--- src/rtl/alu_pkg.sv ---
// Shared definitions for the lab ALU datapath blocks.
// Holds the divider FSM state type and its counter sizing.
package alu_pkg;

    typedef enum logic [1:0] {
        IDLE = 2'd0,
        RUN  = 2'd1,
        FIX  = 2'd2,
        DONE = 2'd3
    } div_state_t;

    localparam int DIV_N_DEFAULT = 4;
    localparam int DIV_CNT_W     = $clog2(DIV_N_DEFAULT + 1);

    // Counter must hold the value N itself, hence N+1 codes.
    function automatic int div_cnt_width(input int n);
        return $clog2(n + 1);
    endfunction

endpackage

--- src/rtl/seq_divider_div_step.sv ---
// One restoring-division iteration: shift in the next dividend bit, trial-subtract,
// keep the difference only when it did not borrow.
module div_step #(
    parameter int N = 4
) (
    input  logic [N:0]   rem_in,
    input  logic         dvd_msb,
    input  logic [N-1:0] divisor,
    output logic [N:0]   rem_out,
    output logic         q_bit
);

    logic [N+1:0] trial;

    // One guard bit above the shifted remainder makes the borrow explicit.
    assign trial   = {rem_in, dvd_msb} - {2'b00, divisor};
    assign q_bit   = ~trial[N+1];
    assign rem_out = q_bit ? trial[N:0] : {rem_in[N-1:0], dvd_msb};

endmodule

--- src/rtl/seq_divider.sv ---
// Multi-cycle restoring integer divider, signed or unsigned, with start/busy/done
// handshake and divide-by-zero / signed-overflow flags.
module seq_divider
    import alu_pkg::*;
#(
    parameter int N = 4
) (
    input  logic         clk,
    input  logic         rst,
    input  logic         start,
    input  logic         signed_mode,
    input  logic [N-1:0] dividendo,
    input  logic [N-1:0] divisor,
    output logic [N-1:0] cociente,
    output logic [N-1:0] residuo,
    output logic         busy,
    output logic         done,
    output logic         div_cero,
    output logic         overflow
);

    localparam int CW = div_cnt_width(N);
    localparam logic [N-1:0] MOST_NEG = {1'b1, {(N-1){1'b0}}};
    localparam logic [N-1:0] ALL_ONES = {N{1'b1}};

    div_state_t   state_reg;
    logic [CW-1:0] cnt_reg;
    logic [N-1:0] dvd_reg;
    logic [N-1:0] dsr_reg;
    logic [N:0]   rem_reg;
    logic         smode_reg;
    logic         sign_q_reg;
    logic         sign_r_reg;
    logic         pend_dz_reg;
    logic         pend_ov_reg;
    logic [N-1:0] cociente_reg;
    logic [N-1:0] residuo_reg;
    logic         busy_reg;
    logic         done_reg;
    logic         div_cero_reg;
    logic         overflow_reg;

    logic         a_neg, b_neg;
    logic [N-1:0] abs_a, abs_b;
    logic [N-1:0] q_fix, r_fix;
    logic [N:0]   step_rem;
    logic         step_q;

    always_comb begin
        a_neg = signed_mode & dividendo[N-1];
        b_neg = signed_mode & divisor[N-1];
        abs_a = a_neg ? (~dividendo + 1'b1) : dividendo;
        abs_b = b_neg ? (~divisor + 1'b1) : divisor;
        q_fix = (smode_reg & sign_q_reg) ? (~dvd_reg + 1'b1) : dvd_reg;
        r_fix = (smode_reg & sign_r_reg) ? (~rem_reg[N-1:0] + 1'b1) : rem_reg[N-1:0];
    end

    div_step #(.N(N)) u_step (
        .rem_in  (rem_reg),
        .dvd_msb (dvd_reg[N-1]),
        .divisor (dsr_reg),
        .rem_out (step_rem),
        .q_bit   (step_q)
    );

    always_ff @(posedge clk) begin
        if (rst) begin
            state_reg    <= IDLE;
            cnt_reg      <= '0;
            dvd_reg      <= '0;
            dsr_reg      <= '0;
            rem_reg      <= '0;
            smode_reg    <= 1'b0;
            sign_q_reg   <= 1'b0;
            sign_r_reg   <= 1'b0;
            pend_dz_reg  <= 1'b0;
            pend_ov_reg  <= 1'b0;
            cociente_reg <= '0;
            residuo_reg  <= '0;
            busy_reg     <= 1'b0;
            done_reg     <= 1'b0;
            div_cero_reg <= 1'b0;
            overflow_reg <= 1'b0;
        end else begin
            case (state_reg)
                IDLE: begin
                    done_reg <= 1'b0;
                    if (start) begin
                        busy_reg     <= 1'b1;
                        div_cero_reg <= 1'b0;
                        overflow_reg <= 1'b0;
                        smode_reg    <= signed_mode;
                        pend_dz_reg  <= 1'b0;
                        pend_ov_reg  <= 1'b0;
                        if (divisor == '0) begin
                            // Special results are staged here and published from DONE.
                            pend_dz_reg <= 1'b1;
                            dvd_reg     <= ALL_ONES;
                            rem_reg     <= {1'b0, dividendo};
                            state_reg   <= DONE;
                        end else if (signed_mode && dividendo == MOST_NEG && divisor == ALL_ONES) begin
                            pend_ov_reg <= 1'b1;
                            dvd_reg     <= dividendo;
                            rem_reg     <= '0;
                            state_reg   <= DONE;
                        end else begin
                            dvd_reg    <= abs_a;
                            dsr_reg    <= abs_b;
                            rem_reg    <= '0;
                            sign_q_reg <= a_neg ^ b_neg;
                            sign_r_reg <= a_neg;
                            cnt_reg    <= CW'(N);
                            state_reg  <= RUN;
                        end
                    end
                end
                RUN: begin
                    rem_reg <= step_rem;
                    dvd_reg <= {dvd_reg[N-2:0], step_q};
                    cnt_reg <= cnt_reg - 1'b1;
                    if (cnt_reg == CW'(1)) begin
                        state_reg <= FIX;
                    end
                end
                FIX: begin
                    cociente_reg <= q_fix;
                    residuo_reg  <= r_fix;
                    done_reg     <= 1'b1;
                    busy_reg     <= 1'b0;
                    state_reg    <= DONE;
                end
                DONE: begin
                    state_reg <= IDLE;
                    if (pend_dz_reg || pend_ov_reg) begin
                        cociente_reg <= dvd_reg;
                        residuo_reg  <= rem_reg[N-1:0];
                        div_cero_reg <= pend_dz_reg;
                        overflow_reg <= pend_ov_reg;
                        pend_dz_reg  <= 1'b0;
                        pend_ov_reg  <= 1'b0;
                        done_reg     <= 1'b1;
                        busy_reg     <= 1'b0;
                    end else begin
                        done_reg <= 1'b0;
                    end
                end
                default: state_reg <= IDLE;
            endcase
        end
    end

    assign cociente = cociente_reg;
    assign residuo  = residuo_reg;
    assign busy     = busy_reg;
    assign done     = done_reg;
    assign div_cero = div_cero_reg;
    assign overflow = overflow_reg;

endmodule
--- config.mk ---
export PLATFORM = asap7
export DESIGN_NAME = seq_divider
export DESIGN_NICKNAME = d
export VERILOG_FILES = /design/src/rtl/alu_pkg.sv /design/src/rtl/seq_divider_div_step.sv /design/src/rtl/seq_divider.sv
export SDC_FILE = /design/constraint.sdc
export NUM_CORES = 1
export LEC_CHECK = 0
export ABC_AREA = 1
export BUFFER_PORTS_ARGS = -buffer_cell BUFx2_ASAP7_75t_R
export CAP_MARGIN = 10
export CORE_UTILIZATION = 45
export CORNER = BC
export DETAILED_ROUTE_END_ITERATION = 6
export PLACE_DENSITY = 0.68
export SLEW_MARGIN = 15
export SYNTH_ARGS = -nofsm -noshare
export SYNTH_HDL_FRONTEND = slang
export SYNTH_SLANG_ARGS = --single-unit
--- constraint.sdc ---
# times in ps, capacitances in fF
create_clock -name clk -period 180 [get_ports clk]
set_input_delay 9 -clock clk [delete_from_list [all_inputs] [get_ports clk]]
set_output_delay 9 -clock clk [all_outputs]
set_load 2 [all_outputs]
==> results of run 1 <==
[logic make-up (layout without fill, tap and decap cells)]
logic type	after synthesis	count (layout)	share of synthesized area, %
xor gates and xnor gates	16	16	7.74
adders and majority gates	1	1	0.608
AOI/OAI and AO/OA	101	101	33.2
and+or+nand+nor	58	58	17.6
buffers and inverters	62	123	10.4
DFF	35	35	30.4
[synth_stat cells (2+ instances only)]
cell and instances:
OR3x1 2, OA21x2 31, DFFHQNx1 35, XNOR2x2 3, OR4x1 2, OAI22x1 3
BUFx3 2, AOI21x1 30, AND3x4 2, NOR2x1 12, INVx1 47, XOR2x2 11
INVx2 4, NAND2x2 2, AND2x2 8, BUFx6f 5, AO221x1 2, OA211x2 3
AOI22x1 2, AO21x1 16, AO32x1 2, AND3x1 4, NOR2x2 2, OR2x2 2
BUFx2 3, OAI21x1 10, NAND2x1 19
[per-layer routing]
metal	wire length (µm)	GRT usage (%)	vias to the layer above
M2	248	15.3	1270
M4	53	2.63	8
M1	-	-	1005
M7	0	0	-
M5	12	2.06	0
M6	0	0	0
M3	286	14.1	87
[path summary, 6_finish.rpt]
kind,from,to,slack (ps),depth (start not counted)
max reg2reg,dsr_reg[0]$_SDFFE_PP0P_,rem_reg[1]$_SDFFE_PP0P_,-16,11
max,dsr_reg[0]$_SDFFE_PP0P_,rem_reg[1]$_SDFFE_PP0P_,-16,11
min,dividendo[1],rem_reg[1]$_SDFFE_PP0P_,2,4
min reg2reg,sign_r_reg$_SDFFE_PP0P_,sign_r_reg$_SDFFE_PP0P_,42,1
[report_power, final]
group	switching, µW	total [µW]	internal (µW)
registers	33.2	378	345
logic	230	440	209
clock network	107	198	91.4
[worst register-to-register path, stage delays in order, from the launching register on]
cell      delay, ps
DFFHQNx1         42
INVx1             8
NAND2x1          10
INVx1            10
FAx1             21
BUFx3            21
NAND2x2           7
AOI21x1          14
OAI21x1          20
AOI21x1          16
OAI21x1           9
AOI21x1          10
[stage by stage]
| step | util [%] | TNS, ps | power (µW) |
|---|---|---|---|
| after floorplan | - | -123 | 745 |
| after global placement | 53.3 | -95.2 | 813 |
| after detailed placement | 53.3 | -117 | 815 |
| after CTS | 55.5 | -82.4 | 1020 |
| after global routing | 55.8 | -137 | 1050 |
| final | 55.8 | -73.6 | 1020 |
[layout make-up]
cell class | count | share of cell area [%]
clock inverter | 1 | 0.182
tap | 62 | 4.51
sequential | 35 | 25.5
multi-input combinational | 176 | 49.6
timing repair buffer | 63 | 12.5
clock buffer | 7 | 1.78
inverter | 52 | 5.89
[timing repair]
item / CTS / global route
setup buffers: 2 / 1
endpoints found under the hold margin: 9 / 1
gates resized for setup: 1 / 1
setup endpoints to repair: 7 / 8
pin swaps: 5 / 10
hold buffers: 9 / 1
==> flow_metrics.env, run 1 <==
export IMPL_run_status="finished with violations"
export IMPL_violations="setup timing"
export IMPL_cellLeakagePower_uw=0.0256
export IMPL_slew_viol_final=0
export IMPL_slowest_stage="DFFHQNx1"
export IMPL_ys_warn_count=1
export IMPL_cts_buffers=5
export IMPL_cts_buffer_depth=2
export IMPL_seqCellArea_um2=10.2
export IMPL_clk_pin_slew_worst_paths_ps=25
export IMPL_critical_path_top_delay_family="compound AO/OA/AOI/OAI gates"
export IMPL_clock_skew_ps=4.61
export IMPL_ios=24
export IMPL_synth_avg_cell_area_um2=0.123
export IMPL_grt_pass1_vias=2255
export IMPL_peakVddDrop_mv=4.82
export IMPL_cpPeakStageDelay_ps=42
export IMPL_hold_slack_ps=2.15
export IMPL_critical_path_arrival_ps=227
export IMPL_synthToLayoutAreaGrowth_pct=19.6
export IMPL_first_pass_iters=2
export IMPL_drt_wirelength_per_cell_um=1.52
export IMPL_cts_tree="built"
export IMPL_io_buffers=23
export IMPL_ys_types=36
export IMPL_crit_top_cell="AOI21x1"
export IMPL_synthArstFlopShare_pct=0
export IMPL_drtAntennaViolNets=0
export IMPL_nFillCells=412
export IMPL_gp_congestion=0.543
export IMPL_finalHoldViolCount=0
export IMPL_pre_cts_ws_ps=-23.2
export IMPL_timing_final_crit_share_pct=109
export IMPL_layout_drive_gt1_share_pct=42.8
export IMPL_fin_ws_ps=-16.2
export IMPL_crit_path_end_kind="flop"
export IMPL_core_um2=71.9
export IMPL_drc=0
export IMPL_synth_nets=286
export IMPL_place_inst=375
export IMPL_fin_cells=396
export IMPL_cp_start_kind="flop"
export IMPL_cts_sinks=35
export IMPL_design_area_um2=40.1
export IMPL_drv_cap=0
export IMPL_track_usage_pct=7.02
export IMPL_nets=346
export IMPL_grt_max_degree=20
export IMPL_die_h_um=10.6
export IMPL_final_common_cell="INVx1"
export IMPL_critPathBufInv=3
export IMPL_htreeDepth=2
export IMPL_multi_input_comb_area_um2=19.9
export IMPL_drt_wl_total_um=600
export IMPL_setup_viol=6
export IMPL_grt_pass1_wl_mm=1.01
export IMPL_yosysSeqAreaShare_pct=30.4
export IMPL_fin_crit_ps=196
export IMPL_syn_area_um2=33.5
export IMPL_synth_ff_type="DFFHQNx1"
export IMPL_start_util_pct=46.7
export IMPL_crit_type="reg2reg"
export IMPL_tightest_slew_ps=56.3
export IMPL_place_hpwl_um=483
export IMPL_via_per_inst=5.98
export IMPL_ys_ff_latch=35
export IMPL_clk_latency_ps=41
export IMPL_synth_area_top_cells="DFFHQNx1 (30%), AOI21x1 (10%), OA21x2 (9.4%)"
export IMPL_relSlewSlack_pct=82.4
export IMPL_synth_top_cell_area_share_pct=30.4
export IMPL_crit_chain="INVx1, NAND2x1, INVx1, FAx1, BUFx3, NAND2x2, AOI21x1, OAI21x1, AOI21x1, OAI21x1, AOI21x1"
export IMPL_layout_common_cells="INVx1 (47), BUFx2 (38), DFFHQNx1 (34)"
export IMPL_syn_inst=273
export IMPL_hold_class="in2reg"
export IMPL_synth_top_area_cell="DFFHQNx1"
export IMPL_die_w_um=10.6
export IMPL_path_max_fanout=5
export IMPL_root_buffer="BUFx2"
export IMPL_fmax_ghz=5.10
export IMPL_dieArea_um2=113
export IMPL_grt_overflow=0
export IMPL_rsz0062_at_grt="true"
export IMPL_diodes=0
export IMPL_required_ps=211
export IMPL_rows=31
export IMPL_placed_area_um2=38.3
export IMPL_power_density_nw_per_um2=25300
export IMPL_vias=2370
export IMPL_largest_reg_flops=5
export IMPL_drt_iter0_drc=38
(Power assumes the default switching activity.)
==> run 2: changes to the inputs <==
- CORE_ASPECT_RATIO: not set -> 1.2
- clock period: 180 -> 170 ps (I/O delays scaled with it)
==> run 2 against run 1 <==
Against the previous run:
- the run still ends with setup timing unresolved
- first-iteration DRC count is 29% lower
- sequential share of layout area is 0.79 points lower
- largest power group unchanged
- largest cell class unchanged
- clock power is 35% higher
- non-clock buffer count is 6 higher
- die area is 0.13% higher
- design area is 3.2% higher
- core utilization is 1.8 points higher
- final cell count is 3.0% higher
- clock skew is 1.4 ps lower
- power is 13% higher
==> flow_metrics.env, run 2 (same netlist as run 1, synthesis figures left out) <==
export IMPL_r2r_cells=11
export IMPL_tns_ps=-143
export IMPL_relSlewSlack_pct=77.2
export IMPL_crit_path_end_kind="flop"
export IMPL_pwr_share_comb_pct=42.4
export IMPL_grt_overflow=0
export IMPL_power_uw=1150
export IMPL_cellLeakagePower_uw=0.0269
export IMPL_cts_tree="built"
export IMPL_hold_class="in2reg"
export IMPL_grt_pass1_vias=2248
export IMPL_clk_latency_ps=38
export IMPL_slew_viol_final=0
export IMPL_rsz0062_at_grt="true"
export IMPL_cts_buffers=5
export IMPL_fin_crit_ps=199
export IMPL_layout_drive_gt1_share_pct=44.7
export IMPL_critical_path_arrival_ps=230
export IMPL_switching_share_pct=33.8
export IMPL_placed_area_um2=39.1
export IMPL_ios=24
export IMPL_cts_sinks=35
export IMPL_clkPwrFrac_pct=23.2
export IMPL_first_pass_iters=2
export IMPL_diodes=0
export IMPL_via_per_inst=5.83
export IMPL_io_buffers=23
export IMPL_clock_skew_ps=3.20
export IMPL_run_status="finished with violations"
export IMPL_design_area_um2=41.4
export IMPL_crit_type="reg2reg"
export IMPL_power_switching_uw=389
export IMPL_r2r_end="dvd_reg[0]$_SDFFE_PP0P_"
export IMPL_drt_iter0_drc=27
export IMPL_violations="setup timing"
export IMPL_regToRegSetupSlack_ps=-29
export IMPL_clk_pin_slew_worst_paths_ps=25
export IMPL_path_max_fanout=5
export IMPL_drv_cap=0
export IMPL_gp_congestion=0.520
export IMPL_grt_pass1_wl_um=999
export IMPL_die_w_um=9.88
export IMPL_timing_rr_start="dsr_reg[0]$_SDFFE_PP0P_"
export IMPL_power_density_nw_per_um2=27800
export IMPL_timing_final_crit_share_pct=117
export IMPL_min_to="rem_reg[0]$_SDFFE_PP0P_"
export IMPL_cts_buffer_depth=2
export IMPL_track_usage_pct=6.63
export IMPL_cp_start_kind="flop"
export IMPL_fin_ws_ps=-29.4
export IMPL_synthToLayoutAreaGrowth_pct=23.4
export IMPL_setup_viol=6
export IMPL_grt_max_degree=20
export IMPL_core_um2=71.9
export IMPL_rows=34
export IMPL_p_seq_share_pct=34.4
export IMPL_required_ps=200
export IMPL_place_hpwl_um=464
export IMPL_internal_power_uw=762
export IMPL_htreeDepth=2
export IMPL_dr_wl_m4_um=37
export IMPL_drt_wl_total_um=583
export IMPL_fmax_ghz=5.02
export IMPL_layout_common_cells="INVx1 (45), BUFx2 (36), DFFHQNx1 (34), BUFx3 (34), OA21x2 (31)"
export IMPL_worstHoldStart="dividendo[0]"
export IMPL_drtAntennaViolNets=0
export IMPL_wl_m3_um=297
export IMPL_final_common_cell="INVx1"
export IMPL_largest_reg_flops=5
export IMPL_finalHoldViolCount=0
export IMPL_start_util_pct=46.7
export IMPL_drt_wirelength_per_cell_um=1.43
export IMPL_worstHoldPathCells=4
export IMPL_tightest_slew_ps=72.9
export IMPL_dieArea_um2=113
export IMPL_root_buffer="BUFx2"
export IMPL_vias=2379
export IMPL_nets=352
export IMPL_die_h_um=11.5
export IMPL_peakVddDrop_mv=4.99
export IMPL_drc=0
export IMPL_wl_m2_um=237
[run 2: how the worst max path moves through the flow]
stage                                  from                      end  slack [ps]  cells after the start
floorplan           dsr_reg[0]$_SDFFE_PP0P_  dvd_reg[0]$_SDFFE_PP0P_         -35                     11
global placement    dsr_reg[0]$_SDFFE_PP0P_  dvd_reg[0]$_SDFFE_PP0P_         -27                     11
detailed placement  dsr_reg[0]$_SDFFE_PP0P_  dvd_reg[0]$_SDFFE_PP0P_         -30                     11
CTS                 dsr_reg[0]$_SDFFE_PP0P_  dvd_reg[0]$_SDFFE_PP0P_         -29                     11
global route        dsr_reg[0]$_SDFFE_PP0P_  dvd_reg[0]$_SDFFE_PP0P_         -39                     11
finish              dsr_reg[0]$_SDFFE_PP0P_  dvd_reg[0]$_SDFFE_PP0P_         -29                     11
[run 2: area by class of cell]
type / count / area (µm²)
tap: 68 / 1.98
fill: 405 / 30.5
timing repair buffer: 69 / 5.82
multi-input combinational: 176 / 19.9
inverter: 52 / 2.39
sequential: 35 / 10.2
clock buffer: 8 / 1.06
[run 2: stage by stage]
step / utilization (%) / setup WS (ps) / hold slack (ps) / instances
final: 57.6 / -29.4 / 1.96 / 408
after detailed placement: 54.5 / -30.3 / 30.6 / 387
after CTS: 56.9 / -28.9 / 0.701 / 404
after global routing: 57.6 / -39.0 / 0.243 / 408
after global placement: 54.5 / -27.3 / 30.3 / 387
after floorplan: - / -34.8 / 14.1 / 273
[run 2: layer usage]
layer	GRT usage, %	share of wire [%]	vias up
M7	0	0	-
M6	0	0	0
M5	1.74	1.9	0
M4	2.04	6.3	9
M3	13.8	51	71
M2	14.5	41	1283
M1	-	-	1016
[run 2: power groups by stage]
stage                     Sequential [µW]  Clock (µW)  Combinational [µW]
after floorplan                       409           0                 379
after global placement                408           0                 472
after detailed placement              408           0                 473
after CTS                             396         271                 481
after global routing                  399         279                 509
final                                 396         267                 488
[run 2: what timing repair did]
action | in CTS | in global routing
pin swaps | 1 | 5
endpoints found under the hold margin | 7 | 0
setup buffers | 1 | 4
hold buffers | 8 | 0
cloned | 0 | 0
resized for setup | 2 | 4
endpoints found under the setup margin | 13 | 12
[run 2: worst max-delay path, stage by stage, from the launching register on]
cell and delay (ps):
DFFHQNx1 42, INVx1 9, NAND2x1 10, INVx1 10, FAx1 27, INVx1 12, NOR2x1 10, OAI21x1 17
NAND3x2 21, AO21x1 17, NAND2x1 8, AOI21x1 9
==> run 3: changes to the inputs <==
- CORE_ASPECT_RATIO: 1.2 -> 0.7
==> run 3 against run 2 <==
Against the previous run:
- the flow still finishes with violations (setup timing)
- largest cell class unchanged
- sequential power hardly changed
- largest power group unchanged
- highest routed layer unchanged
- setup slack better by 2.9 ps
- register-to-register slack better by 3 ps
- combinational power hardly changed
- final cell count is 4.4% lower
- non-clock buffer count is 1 lower
- die area is 0.36% higher
- sequential cell count stayed put
- critical path type unchanged
- clock power is 25% lower
- design area is 2.3% lower
- first-iteration DRC count is 52% higher
==> flow_metrics.env, run 3 (same netlist as run 1, synthesis figures left out) <==
export IMPL_timing_final_crit_share_pct=116
export IMPL_dieArea_um2=114
export IMPL_slew_viol_final=0
export IMPL_layout_common_cells="INVx1 (45), DFFHQNx1 (35), BUFx2 (35)"
export IMPL_tns_ps=-131
export IMPL_drt_wirelength_per_cell_um=1.54
export IMPL_critical_path_arrival_ps=228
export IMPL_io_buffers=23
export IMPL_synthToLayoutAreaGrowth_pct=20.6
export IMPL_cts_tree="built"
export IMPL_pwr_share_comb_pct=45.0
export IMPL_drtAntennaViolNets=0
export IMPL_largest_reg_flops=5
export IMPL_clkPwrFrac_pct=18.5
export IMPL_fin_util_pct=56.2
export IMPL_fin_cells=390
export IMPL_htreeDepth=2
export IMPL_track_usage_pct=6.85
export IMPL_cellLeakagePower_uw=0.0265
export IMPL_internal_power_uw=693
export IMPL_drt_iter0_drc=41
export IMPL_cts_buffer_depth=2
export IMPL_die_w_um=12.3
export IMPL_gp_congestion=0.552
export IMPL_die_h_um=9.22
export IMPL_clk_pin_slew_worst_paths_ps=24
export IMPL_clk_latency_ps=38
export IMPL_relSlewSlack_pct=81.7
export IMPL_final_common_cell="INVx1"
export IMPL_ios=24
export IMPL_start_util_pct=46.6
export IMPL_setup_viol=6
export IMPL_finalHoldViolCount=0
export IMPL_power_uw=1080
export IMPL_cts_buffers=5
export IMPL_required_ps=201
export IMPL_design_area_um2=40.5
export IMPL_fmax_ghz=5.09
export IMPL_power_switching_uw=388
export IMPL_crit_path_end_kind="flop"
export IMPL_layout_drive_gt1_share_pct=44.1
export IMPL_core_um2=72.0
export IMPL_p_seq_share_pct=36.5
export IMPL_nets=351
export IMPL_rsz0062_at_grt="true"
export IMPL_grt_pass1_wl_mm=1.01
export IMPL_root_buffer="BUFx2"
export IMPL_r2r_cells=11
export IMPL_worstHoldPathCells=4
export IMPL_tightest_slew_ps=58.5
export IMPL_grt_pass1_vias=2163
export IMPL_power_density_nw_per_um2=26700
export IMPL_peakVddDrop_mv=8.20
export IMPL_crit_type="reg2reg"
export IMPL_cts_sinks=35
export IMPL_vias=2383
export IMPL_grt_max_degree=20
export IMPL_violations="setup timing"
export IMPL_clock_skew_ps=3.75
export IMPL_first_pass_iters=3
export IMPL_drv_cap=0
export IMPL_place_hpwl_um=487
export IMPL_fin_ws_ps=-26.5
export IMPL_run_status="finished with violations"
export IMPL_path_max_fanout=5
export IMPL_drt_wl_total_um=600
export IMPL_rows=26
export IMPL_grt_overflow=0
export IMPL_fin_crit_ps=196
export IMPL_cp_start_kind="flop"
export IMPL_hold_class="in2reg"
export IMPL_diodes=0
export IMPL_place_inst=368
export IMPL_drc=0
export IMPL_via_per_inst=6.11
export IMPL_placed_area_um2=38.4
export IMPL_switching_share_pct=35.9
## run 3: cell count changes in the layout (fill, tap and decap cells not counted), sizes merged
cell	before	now
BUF	77	75
## run 3: what timing repair did
action,CTS,global route
hold buffers,7,0
endpoints found under the setup margin,9,12
resized for setup,3,3
pin swaps,1,2
endpoints found under the hold margin,6,0
setup buffers,2,6
## run 3: stage by stage
| step | worst slack, ps | hold WS (ps) |
|---|---|---|
| floorplan | -34.8 | 14.1 |
| global placement | -30.2 | 30.5 |
| detailed placement | -32.3 | 30.6 |
| CTS | -27.1 | 0.884 |
| global route | -36.8 | 1.02 |
| finish | -26.5 | 1.80 |
## run 3: area by class of cell
class	instances	area [µm²]
multi-input cells	176	19.9
well taps	52	1.52
fillers	396	31.6
inverters	52	2.39
repair buffers	68	5.72
flip-flops and latches	35	10.2
clock buffers	7	0.714
## run 3: worst max-delay path: stages (launching register included)
cell and delay (ps):
DFFHQNx1 42, INVx1 8, NAND2x1 10, INVx1 10, FAx1 27, INVx1 12
NOR2x1 10, OAI21x1 17, NAND3x2 20, AO21x1 17, NAND2x1 8, AOI21x1 9
## run 3: layer usage
| layer | vias to the layer above | routed length, µm | GRT usage, % |
|---|---|---|---|
| M1 | 1013 | - | - |
| M2 | 1247 | 284 | 18.4 |
| M3 | 114 | 246 | 11.3 |
| M4 | 9 | 64 | 2.95 |
| M5 | 0 | 4 | 1.09 |
| M6 | 0 | 0 | 0 |
| M7 | - | 0 | 0 |
## run 3: power by group through the flow
stage	Clock [µW]	Sequential (µW)	Combinational, µW
after global placement	0	407	465
after floorplan	0	409	379
after CTS	201	395	477
after detailed placement	0	407	467
after global routing	209	397	508
final	200	395	487
## run 3: path summary, 6_finish.rpt
| kind | slack [ps] | from | to |
|---|---|---|---|
| worst max-delay path | -26 | dsr_reg[0]$_SDFFE_PP0P_ | dvd_reg[0]$_SDFFE_PP0P_ |
| worst min-delay path | 2 | dividendo[1] | rem_reg[1]$_SDFFE_PP0P_ |
| worst min register to register | 42 | sign_r_reg$_SDFFE_PP0P_ | sign_r_reg$_SDFFE_PP0P_ |
| worst max register to register | -26 | dsr_reg[0]$_SDFFE_PP0P_ | dvd_reg[0]$_SDFFE_PP0P_ |
